[src/rtl/sha256_msg_packer.sv]
// sha256_msg_packer: packs a byte stream into padded, length-terminated 512-bit SHA-256 blocks emitted as 16 words
module sha256_msg_packer #(
    parameter int DATA_WIDTH = 32,
    parameter int LEN_WIDTH  = 64
) (
    input  logic                  clk,
    input  logic                  rst,
    input  logic                  rx_dv,
    input  logic [7:0]            rx_byte,
    input  logic                  rx_last,
    input  logic                  core_ready,
    output logic                  in_ready,
    output logic                  MP_dv,
    output logic [DATA_WIDTH-1:0] message_out,
    output logic                  block_last,
    output logic                  msg_done
);
    typedef enum logic [2:0] {S_COLLECT, S_PAD, S_LEN, S_WAIT, S_EMIT} state_t;
    state_t state, state_d;
    logic [DATA_WIDTH-1:0] mem [16];
    logic [DATA_WIDTH-1:0] hold;
    logic [LEN_WIDTH-1:0]  len;
    logic [63:0]           len64;
    logic [5:0]            bidx;
    logic [3:0]            wcnt;
    logic [7:0]            wr_byte;
    logic                  final_q, pad_pending, len_pending, pad_80;
    logic                  wr_en, full, emit_end;

    assign len64       = 64'(len);
    assign full        = bidx == 6'd63;
    assign emit_end    = state == S_EMIT && wcnt == 4'd15;
    assign wr_en       = (state == S_COLLECT && rx_dv) || state == S_PAD;
    assign wr_byte     = state == S_PAD ? (pad_80 ? 8'h80 : 8'h00) : rx_byte;
    assign in_ready    = state == S_COLLECT;
    assign MP_dv       = state == S_EMIT;
    assign message_out = MP_dv ? mem[wcnt] : hold;
    assign block_last  = emit_end && final_q;

    always_ff @(posedge clk)
        state <= rst ? S_COLLECT : state_d;

    always_comb begin
        state_d = state;
        case (state)
            S_COLLECT: state_d = !rx_dv ? S_COLLECT : full ? S_WAIT : rx_last ? S_PAD : S_COLLECT;
            S_PAD:     state_d = bidx == 6'd55 ? S_LEN : full ? S_WAIT : S_PAD;
            S_LEN:     state_d = S_WAIT;
            S_WAIT:    state_d = core_ready ? S_EMIT : S_WAIT;
            S_EMIT:    state_d = !emit_end ? S_EMIT :
                                 (!final_q && (pad_pending || len_pending)) ? S_PAD : S_COLLECT;
            default:   state_d = S_COLLECT;
        endcase
    end

    always_ff @(posedge clk) begin
        if (rst) begin
            bidx        <= '0;
            wcnt        <= '0;
            len         <= '0;
            hold        <= '0;
            final_q     <= 1'b0;
            pad_pending <= 1'b0;
            len_pending <= 1'b0;
            pad_80      <= 1'b0;
            msg_done    <= 1'b0;
            for (int i = 0; i < 16; i++) mem[i] <= '0;
        end else begin
            msg_done <= emit_end && final_q;
            if (wr_en) begin
                mem[bidx[5:2]][{~bidx[1:0], 3'b000} +: 8] <= wr_byte;
                bidx <= bidx + 6'd1;
            end
            if (state == S_COLLECT && rx_dv) begin
                len <= len + LEN_WIDTH'(8);
                if (rx_last) begin
                    pad_80      <= 1'b1;
                    pad_pending <= full;
                end
            end
            // a pad run that reaches byte 63 leaves no room for the length field
            if (state == S_PAD) begin
                pad_80 <= 1'b0;
                if (full) len_pending <= 1'b1;
            end
            if (state == S_LEN) begin
                mem[14] <= len64[63:32];
                mem[15] <= len64[31:0];
                final_q <= 1'b1;
            end
            if (MP_dv) begin
                hold <= mem[wcnt];
                wcnt <= wcnt + 4'd1;
            end
            if (emit_end) begin
                for (int i = 0; i < 16; i++) mem[i] <= '0;
                bidx <= '0;
                if (final_q) begin
                    len         <= '0;
                    final_q     <= 1'b0;
                    pad_pending <= 1'b0;
                    len_pending <= 1'b0;
                    pad_80      <= 1'b0;
                end else if (pad_pending) begin
                    pad_pending <= 1'b0;
                    pad_80      <= 1'b1;
                end else begin
                    len_pending <= 1'b0;
                    pad_80      <= 1'b0;
                end
            end
        end
    end
endmodule

[config.mk]
export PLATFORM = asap7
export DESIGN_NAME = sha256_msg_packer
export DESIGN_NICKNAME = d
export VERILOG_FILES = /design/src/rtl/sha256_msg_packer.sv
export SDC_FILE = /design/constraint.sdc
export NUM_CORES = 1
export LEC_CHECK = 0
export BUFFER_PORTS_ARGS = -buffer_cell BUFx2_ASAP7_75t_R
export CORE_AREA = 1 1 31.1 28.3
export CORNER = TC
export DETAILED_ROUTE_END_ITERATION = 8
export DIE_AREA = 0 0 32.1 29.3
export PLACE_DENSITY_LB_ADDON = 0.3
export SKIP_CTS_REPAIR_TIMING = 1
export SYNTH_ARGS = -nofsm -noshare
export SYNTH_HDL_FRONTEND = slang
export SYNTH_SLANG_ARGS = --single-unit
[constraint.sdc]
# times in ps, capacitances in fF
create_clock -name clk -period 292 [get_ports clk]
set_clock_uncertainty 15 [all_clocks]
set_input_delay 29.2 -clock clk [delete_from_list [all_inputs] [get_ports clk]]
set_output_delay 29.2 -clock clk [all_outputs]
set_load 3 [all_outputs]
; Word-level counts from Yosys, hierarchy flattened
; Memory sizes are Yosys's and may differ from the RTL's. A register that Yosys moved wholly into a read port is not among the register bits.
; Index checks and enable logic that the tools add are counted.
[word_totals]
regBits = 114
mem_bits_rw = 512
input_bits = 13
output_inout_bits = 36
wordCells = 124
mem_count = 1
[mem_list]
columns = memory, depth, width, read_ports, rd_ports_with_merged_regs, write_ports, line_no
row1 = mem, 16, 32, 1, 1, 16, 20  ; logic [DATA_WIDTH-1:0] mem [16];
[op_classes]
add_sub_neg = 4
eq_ne = 7
shifts = 2
n_mux = 68
bitwise_logic = 19
reduce_logical = 13
[op_table]
columns = op, n
row1 = two-way mux 32 bit, 22
row2 = two-way mux 64 bit, 3
row3 = "adder 64 x 4 -> 64 bit, second input constant", 1
row4 = OR reduction 32 bit, 1
row5 = "variable shift 8 x 7 -> 32 bit, first input constant", 1
row6 = variable part select 8 x 7 -> 32 bit, 1
row7 = two-way mux 1 bit, 31
row8 = bitwise OR 1 bit, 18
row9 = two-way mux 8 bit, 2
row10 = case mux 3 bit (5 select lines), 1
row11 = "equality test 6 bit, second input constant", 2
row12 = two-way mux 4 bit, 3
row13 = two-way mux 2 bit, 4
row14 = negator 5 -> 7 bit, 1
row15 = "adder 6 x 1 -> 6 bit, second input constant", 1
row16 = "equality test 3 x 2 -> 1 bit, second input constant", 2
row17 = two-way mux 3 bit, 2
row18 = nonzero test 3 bit, 2
row19 = "adder 4 x 1 -> 4 bit, second input constant", 1
row20 = "equality test 4 bit, second input constant", 1
row21 = logical AND 1 bit, 4
row22 = "equality test 3 x 1 -> 1 bit, second input constant", 1
row23 = "equality test 3 bit, second input constant", 1
row24 = logical NOT 3 bit, 1
row25 = other kinds (5), 6

; Depth between registers and ports, before layout
; Gate-level depths: netlist of run 1.
[logic_depth]
depth_word = 8
mapped_depth = 9
depth_no_buf = 5

; Least setup slack after synthesis of run 1
; Ideal clock, no wire load.
[synth_path]
path_type = register -> register
startpoint = register len[8]
endpoint = register len[51]
setup_ps = 20.6
arrival_ps = 295.5
slack_ps = -39.1
stages_incl_launch_ff = 8
synth_period_minus_slack_ps = 331.1
path_cell_list = DFFHQNx1 -> BUFx6f -> OR4x1 -> OR5x1 -> BUFx3 -> OR3x1 -> OR5x1 -> OAI21x1
[synth_between]
elab_chain_cells = 4
[synth_rtl]
columns = element, line_no
row1 = "start, declared", 22  ; logic [LEN_WIDTH-1:0] len;
row2 = "start signal, assigned", 75  ; len <= len + LEN_WIDTH'(8);
row3 = adder 64 x 4 -> 64 bit *, 75
row4 = two-way mux 64 bit *, 74  ; if (state == S_COLLECT && rx_dv) begin
row5 = two-way mux 64 bit, 98  ; if (final_q) begin
row6 = two-way mux 64 bit *, 95  ; if (emit_end) begin
; Every way passes the cells marked *; elsewhere a longest branch is shown, timed or not.
; A chain may end at the register's enable or synchronous reset.

==> impl_metrics.toml, run 1 <==
[clocking]
clkSlewWorstSetupHoldPaths_ps = 18
cts_buffer_depth = 3
insertion_delay_ps = 96
root_buffer = "BUFx8"
cts_tree = "built"
numCtsBuffers = 35
cts.sinks = 627
cts_max_level = 2

[cells_and_area]
layout-drive-gt1-share_pct = 32.29
fin_area_um2 = 531.6
syn_to_final_growth_pct = 15.46
n_antenna_cell = 0
final_cells = 4119
fin_nets = 3857

[power]
comb_power_share_pct = 8.0
ir_drop_mv = 4.445
intPower_mw = 3.652
p_sw_share_pct = 23.81
p_leak_nw = 592.6
p_switching_mw = 1.141
p_clk_share_pct = 38.6
powerDensity_mw_per_mm2 = 9018
power_mw = 4.794
p_seq_share_pct = 53.4

[routing]
ant_nets = 0
routed_wl_um = 12320
viasPerCell = 8.838
drt_iter0_drc = 1221
drc = 0
m4WireLength_um = 1857
wl_m2_um = 3962
m3_length_um = 6230
via_count = 36410
first_pass_iters = 4
wire_per_inst_um = 2.991

[setup_path]
worst-setup-path-type = "reg2out"
critPathLaunchType = "flop"
critPathRequiredTime_ps = 248
crit_arrival_ps = 426
critPathMaxFanout = 47
crit_path_end_kind = "output port"

[global_route]
grt_max_degree = 55
grt_first_pass_wirelength_um = 17370
overflow = 0
grt_pass1_vias = 31470
grt_usage_pct = 14.37

[synth]
synth_ff_type = "DFFHQNx1"
async_flop_share_pct = 0
syn_area_per_cell_um2 = 0.1288
yosys_warnings = 1
ys_ff_latch = 627
ys_seq_area_share_pct = 39.71
synth_nets = 3587
syn_inst = 3574
synth_cell_types = 40
syn_area_um2 = 460.4

[floorplan]
die_w_um = 32.10
start_util_pct = 56.79
ios = 49
core-area_um2 = 810.6
rows = 100
die-area_um2 = 940.5
die_h_um = 29.30

[timing]
finalWorstSetupSlack_ps = -178.3
report.final.hold_viol_count = 0
post-route-period-util_pct = 161.1
slew-limit-headroom_pct = 64.36
fmax_mhz = 2126
rsz0062_at_grt = "yes"
fin_crit_ps = 470.3
report.final.slew_viol_count = 0
whs_ps = 7.229
tightest_slew_ps = 114.1
finalSetupViolCount = 638

[placement]
portBuffers = 48
place.gp.congestion = 0.6276
place_area_um2 = 491.5
dp_cells = 3963
dpl.hpwl_um = 8533

[min_path]
hp-class = "in2reg"

[run_status]
status = "finished with violations"
violations = "setup timing"

[flow_run]
drv_cap = 0
## sequential cells by signal, summed over array words and instances, names as in the netlist, named ones only
| register | flops |
|---|---|
| bidx | 6 |
| final_q | 1 |
| hold | 32 |
| len | 61 |
| len_pending | 1 |
| mem | 512 |
| msg_done | 1 |
| pad_80 | 1 |
| pad_pending | 1 |
| state | 3 |
| wcnt | 4 |
## cells by family after synthesis
| group | after synthesis | share of synthesized area (%) |
|---|---|---|
| XOR/XNOR | 27 | 0.9406 |
| AO/OA/AOI/OAI | 1003 | 26.07 |
| buffers and inverters | 634 | 8.063 |
| AND/OR/NAND/NOR | 1283 | 25.21 |
| flip-flops | 627 | 39.71 |
## path summary, 6_finish.rpt
check                     startpoint                  end  slack (ps)  cells past startpoint
hold / removal                 rx_dv    len[6]$_SDFF_PP0_           7                      5
setup reg to reg                flop  hold[17]$_SDFF_PP0_         -59                      6
hold reg to reg   final_q$_SDFF_PP0_   final_q$_SDFF_PP0_          38                      1
setup / recovery                flop      message_out[20]        -178                      7
## cells in the mapped netlist (56+ instances only)
library cell  instances  area [um^2]
INVx1               344        15.05
DFFHQNx1            627        182.8
OR3x1               483        42.25
BUFx2               252        18.37
OA211x2             292        34.06
OA33x2               64        9.331
NOR2x1               95        8.311
AO221x1              56        8.165
NAND2x1             360        31.49
AND3x1              150        13.12
OAI21x1             452        52.72
## cell usage in the layout (no fill, tap or decap), drive strengths merged, types with 14 or more instances in the layout
cell type / count
NOR2: 95
OA33: 64
AND4: 22
OAI21: 452
AND2: 53
OR4: 52
OA21: 45
BUF: 573
AOI21: 14
INV: 352
AO221: 56
AO21: 52
XNOR2: 21
AND3: 156
OR2: 24
OR3: 483
NAND2: 360
DFFHQN: 627
NOR3: 16
OA211: 292
## critical path, cell delays in order (launching register included)
cell      delay [ps]
DFFHQNx3          86
BUFx12f           31
BUFx12f           28
OA211x2           47
OA33x2            40
AO21x1            28
OA21x2            22
BUFx2             24
## power groups by stage
stage	clock [mW]	combinational (mW)	sequential (mW)
after floorplan	0	0.221	2.65
after global placement	0	0.308	2.65
after detailed placement	0	0.312	2.65
after CTS	1.84	0.312	2.57
after global routing	1.91	0.389	2.56
final	1.85	0.381	2.56
## area by class of cell
cell class | count | area, um^2
fillers | 3789 | 279.1
multi-input cells | 2316 | 250.0
flip-flops and latches | 627 | 182.9
repair buffers | 520 | 62.26
inverters | 344 | 15.19
clock buffers | 53 | 13.28
well taps | 251 | 7.319
clock inverters | 8 | 0.6124
## per-layer routing
metal / vias to the layer above / GRT usage, % / part of all wire, %
M1: 13150 / - / -
M2: 19810 / 33.47 / 32
M3: 3208 / 30.73 / 51
M4: 236 / 3.344 / 15
M5: 9 / 2.131 / 2.1
M6: 0 / 0 / 0.073
M7: - / 0 / 0
## stage by stage
stage | utilization [%] | TNS, ps | worst slack [ps]
finish | 65.57 | -21841 | -178.3
floorplan | - | -12263 | -35.99
global placement | 60.63 | -13952 | -58.06
detailed placement | 60.63 | -16395 | -62.22
CTS | 62.35 | -23730 | -166.0
global route | 65.57 | -24305 | -182.5
No activity file was read; power rests on OpenSTA's default activity.
==> run 2: changes to the inputs <==
--- a/constraint.sdc
+++ b/constraint.sdc
@@ -4,3 +4,3 @@
 set_input_delay 29.2 -clock clk [delete_from_list [all_inputs] [get_ports clk]]
 set_output_delay 29.2 -clock clk [all_outputs]
-set_load 3 [all_outputs]
+set_load 1 [all_outputs]
==> run 2 against run 1 <==
The run still ends with setup timing unresolved. Routed wire length fell by 0.75%. Register-to-register slack improved by 9 ps. Cell area fell by 1.6%. Flip-flop and latch count did not move. Combinational power fell by 7.1%. Critical endpoint is now message_out[24].
==> impl_metrics.toml, run 2 (synthesis results as in run 1) <==
[cells_and_area]
syn_to_final_growth_pct = 13.60
layout_commonest_cell = "DFFHQNx1"
reg_top3 = "mem: 512 flops, len: 61 flops, hold: 32 flops"
fin_area_um2 = 523.0
utilization_pct = 64.51
largest_reg_flops = 512
multi_input_comb_area_um2 = 244.4
fin_nets = 3831
regMostFlops = "mem"
final-seq-area_um2 = 182.9
n_antenna_cell = 0
layout-drive-gt1-share_pct = 29.99
fillers = 3765
mostFrequentLayoutCells = "DFFHQNx1, OR3x1, OAI21x1"

[clocking]
cts_max_level = 2
clkSlewWorstSetupHoldPaths_ps = 19
insertion_delay_ps = 100
cts_buffer_depth = 3
root_buffer = "BUFx8"
cts_tree = "built"
cts.sinks = 627
numCtsBuffers = 35

[min_path]
min_to = "bidx[1]$_SDFFE_PP0P_"
min_from = "rx_dv"
hold_path_depth = 5
hp-class = "in2reg"

[floorplan]
die_h_um = 29.30
start_util_pct = 56.79
die-area_um2 = 940.5
rows = 100
die_w_um = 32.10
ios = 49
core-area_um2 = 810.6

[global_route]
grt_first_pass_wirelength_um = 17430
overflow = 0
grt_usage_pct = 14.40
grt_pass1_vias = 31130
grt_max_degree = 57

[power]
ir_drop_mv = 5.907
powerDensity_mw_per_mm2 = 9210
comb_power_share_pct = 7.3
intPower_mw = 3.642
p_switching_mw = 1.174
p_clk_share_pct = 39.5
p_sw_share_pct = 24.38
p_seq_share_pct = 53.1
p_leak_nw = 580.3

[placement]
dpl.hpwl_um = 8508
portBuffers = 48
place.gp.congestion = 0.6286
place_area_um2 = 490.3

[timing]
fin_crit_ps = 461.1
rsz0062_at_grt = "yes"
finalWorstSetupSlack_ps = -169.1
report.final.hold_viol_count = 0
post-route-period-util_pct = 157.9
tns_ps = -24754
finalSetupViolCount = 629
slew-limit-headroom_pct = 66.14
tightest_slew_ps = 108.3
fmax_mhz = 2169
report.final.slew_viol_count = 0

[setup_path]
slowest_stage = "DFFHQNx3"
crit_path_end_kind = "output port"
reg2reg_to = "hold[30]$_SDFF_PP0_"
critPathLaunchType = "flop"
crit_arrival_ps = 417
worst-setup-path-type = "reg2out"
path_cells = "BUFx6f > BUFx12f > OA211x2 > OA33x2 > AO21x1 > OA21x2 > BUFx2"
critPathRequiredTime_ps = 248
ff2ff_path_depth = 6
critPathMaxFanout = 43
slowest_delay_ps = 78
r2r_slack_ps = -50

[routing]
drc = 0
ant_nets = 0
routed_wl_um = 12230
viasPerCell = 8.863
drt_iter0_drc = 1033
via_count = 36300
wire_per_inst_um = 2.986
first_pass_iters = 5

[run_status]
violations = "setup timing"
status = "finished with violations"

[flow_run]
drv_cap = 0
## run 2: cell count changes in the layout (fill, tap and decap cells not counted), sizes merged
cell / change
OR2: -1
AND2: -1
BUF: -28
CKINVDC: +2
AND4: -1
INV: +5
## run 2: final cells by class
cell class | instances | area share (%)
Multi-Input combinational cell | 2313 | 46.72
Sequential cell | 627 | 34.97
Timing Repair Buffer | 497 | 11.16
Inverter | 344 | 2.899
Clock buffer | 48 | 2.476
Tap cell | 251 | 1.399
Clock inverter | 15 | 0.3708
## run 2: routing by layer
layer  global-route usage [%]  wire length (um)  share of wire (%)  up-vias
M7                          0                 0                  0        -
M1                          -                 -                  -    13090
M4                      3.839              1932                 16      254
M6                          0                 4              0.033        0
M3                      29.78              6013                 49     3308
M2                      34.21              4011                 33    19630
M5                      2.267               264                2.2        8
## run 2: power by group through the flow
stage | logic [mW] | clock network, mW | registers [mW]
6_report | 0.354 | 1.90 | 2.56
3_3_place_gp | 0.307 | 0 | 2.65
3_5_place_dp | 0.312 | 0 | 2.65
4_1_cts | 0.312 | 1.90 | 2.57
2_1_floorplan | 0.220 | 0 | 2.65
5_1_grt | 0.361 | 1.96 | 2.56
## run 2: worst max path at each step
stage	to	slack, ps	cells after the start
CTS	message_out[2]	-166	8
global placement	message_out[1]	-57	8
detailed placement	message_out[21]	-58	8
floorplan	len[42]$_SDFF_PP0_	-36	8
finish	message_out[24]	-169	7
global route	message_out[31]	-180	7
## run 2: worst max-delay path, delay by kind of cell, from the launching register on
family | cells | cell delay (ps)
AOI/OAI and AO/OA | 4 | 143
DFF | 1 | 78
buffers and inverters | 3 | 70
## run 2: metrics by stage
| step | instances | hold WS, ps | power (mW) | setup slack, ps |
|---|---|---|---|---|
| final | 4095 | 1.302 | 4.817 | -169.1 |
| after global routing | 4095 | 0.2358 | 4.882 | -179.5 |
| after CTS | 4024 | -58.64 | 4.775 | -166.0 |
| after detailed placement | 3961 | 39.28 | 2.964 | -58.14 |
| after global placement | 3961 | 38.53 | 2.960 | -57.16 |
| after floorplan | 3574 | 24.61 | 2.871 | -35.99 |
==> run 3: changes to the inputs <==
- MAX_ROUTING_LAYER: unset -> M5
==> run 3 against run 2 <==
The flow still finishes with violations (setup timing). Critical path depth up 2. Clock power is 8% higher. Cell area rose by 5.9%. Sequential power about the same. Critical endpoint is now message_out[25]. Largest power group unchanged.
==> impl_metrics.toml, run 3 (synthesis results as in run 1) <==
[run_status]
status = "finished with violations"
violations = "setup timing"

[setup_path]
path_delay_family = "compound AO/OA/AOI/OAI gates"
crit_top_cell = "BUFx12f"
critPathLaunchType = "flop"
crit_path_end_kind = "output port"
crit_arrival_ps = 417
worst-setup-path-type = "reg2out"
critPathMaxFanout = 15
critPathRequiredTime_ps = 248
crit_cells = 9
slowest_delay_ps = 75
crit_buf_inv = 4
ff2ff_path_depth = 8
slowest_stage = "DFFHQNx3"
path_cells = "BUFx12f > BUFx12f > BUFx12f > NAND2x1 > OA211x2 > OA33x2 > AO21x1 > OA21x2 > BUFx3"

[global_route]
grt_pass1_vias = 30850
grt_first_pass_wirelength_um = 17410
overflow = 0
grt_max_degree = 61
grt_usage_pct = 18.76

[cells_and_area]
mostFrequentLayoutCells = "DFFHQNx1, OR3x1, OAI21x1"
final_cells = 4220
final-seq-area_um2 = 182.9
layout-drive-gt1-share_pct = 34.49
largest_reg_flops = 512
reg_top3 = "mem: 512 flops, len: 61 flops, hold: 32 flops"
syn_to_final_growth_pct = 20.32
multi_input_comb_area_um2 = 251.7
layout_commonest_cell = "DFFHQNx1"
regMostFlops = "mem"
fillers = 3490
n_antenna_cell = 0
fin_nets = 3957

[timing]
report.final.hold_viol_count = 0
finalWorstSetupSlack_ps = -169.1
finalSetupViolCount = 629
post-route-period-util_pct = 157.9
tightest_slew_ps = 121.6
rsz0062_at_grt = "yes"
fin_crit_ps = 461.1
report.final.slew_viol_count = 0
fmax_mhz = 2169
slew-limit-headroom_pct = 61.99

[routing]
drt_iter0_drc = 1173
via_count = 37670
first_pass_iters = 5
routed_wl_um = 13190
viasPerCell = 8.926
m4WireLength_um = 2075
wire_per_inst_um = 3.124
wl_m2_um = 4287
m3_length_um = 6591
drc = 0
ant_nets = 0

[power]
power_mw = 5.081
ir_drop_mv = 5.040
p_leak_nw = 634.7
powerDensity_mw_per_mm2 = 9172

[floorplan]
die_h_um = 29.30
die-area_um2 = 940.5
ios = 49
start_util_pct = 56.79
core-area_um2 = 810.6
rows = 100
die_w_um = 32.10

[clocking]
insertion_delay_ps = 99
cts_tree = "built"
cts_max_level = 2
numCtsBuffers = 35
root_buffer = "BUFx8"
clkSlewWorstSetupHoldPaths_ps = 19
cts_buffer_depth = 3
cts.sinks = 627

[min_path]
hold_path_depth = 5
hp-class = "in2reg"
min_from = "rst"

[placement]
portBuffers = 48
dp_cells = 3981
place.gp.congestion = 0.7152
dpl.hpwl_um = 8538

[flow_run]
drv_cap = 0
run 3: cell types whose count changed in the layout (fill, tap and decap cells not counted), moves of 6 or more:
cell     before  now
AND3x4       10   31
NOR2x1       95   84
NAND2x1     327  287
INVx3         8    2
AND3x1      119   87
NAND2x2      33   73
NOR2x2        0   11
BUFx6f      124  183
BUFx4f       13   19
BUFx3       246  261
AND3x2       27   38
BUFx12f      42   86
run 3: layer usage:
layer | track usage, % | share of wire, % | vias to the layer above
M1 | - | - | 13340
M2 | 34.61 | 33 | 20390
M3 | 30.12 | 50 | 3650
M4 | 3.567 | 16 | 282
M5 | 1.576 | 1.8 | 0
M6 | - | 0 | 0
M7 | - | 0 | -
run 3: path summary, 6_finish.rpt:
path | endpoint | slack [ps]
setup reg to reg | hold[25]$_SDFF_PP0_ | -52
setup / recovery | message_out[25] | -169
hold reg to reg | mem[13][7]$_SDFFCE_PN0P_ | 39
hold / removal | pad_80$_SDFFE_PP0P_ | 3
run 3: worst register-to-register path: stages (launching register included):
cell and delay [ps]:
DFFHQNx3 75, BUFx12f 27, BUFx12f 25, BUFx12f 33
NAND2x1 11, OA211x2 35, OA33x2 42, AO21x1 31
OA211x2 39
run 3: power by group:
group	switching [mW]	internal, mW	leakage [nW]	total, mW
Combinational	0.270	0.199	473	0.470
Clock	0.931	1.12	24.6	2.05
Sequential	0.00662	2.55	137	2.56
run 3: area by class of cell:
type,instances,share of cell area (%)
Multi-Input combinational cell,2316,45.44
Clock inverter,4,0.1316
Inverter,344,2.735
Timing Repair Buffer,620,14.57
Tap cell,251,1.321
Sequential cell,627,33.02
Clock buffer,58,2.785
run 3: per-stage QoR:
step | area, um^2 | setup TNS (ps) | utilization [%] | hold WS (ps) | setup WS, ps
floorplan | 460.6 | -12131 | - | 24.61 | -35.99
global placement | 492.7 | -8909 | 60.78 | 38.47 | -59.57
detailed placement | 492.7 | -9974 | 60.78 | 39.62 | -59.10
CTS | 508.9 | -16984 | 62.78 | -60.15 | -165.6
global route | 553.9 | -22921 | 68.33 | 2.004 | -179.3
finish | 553.9 | -19468 | 68.33 | 3.053 | -169.1
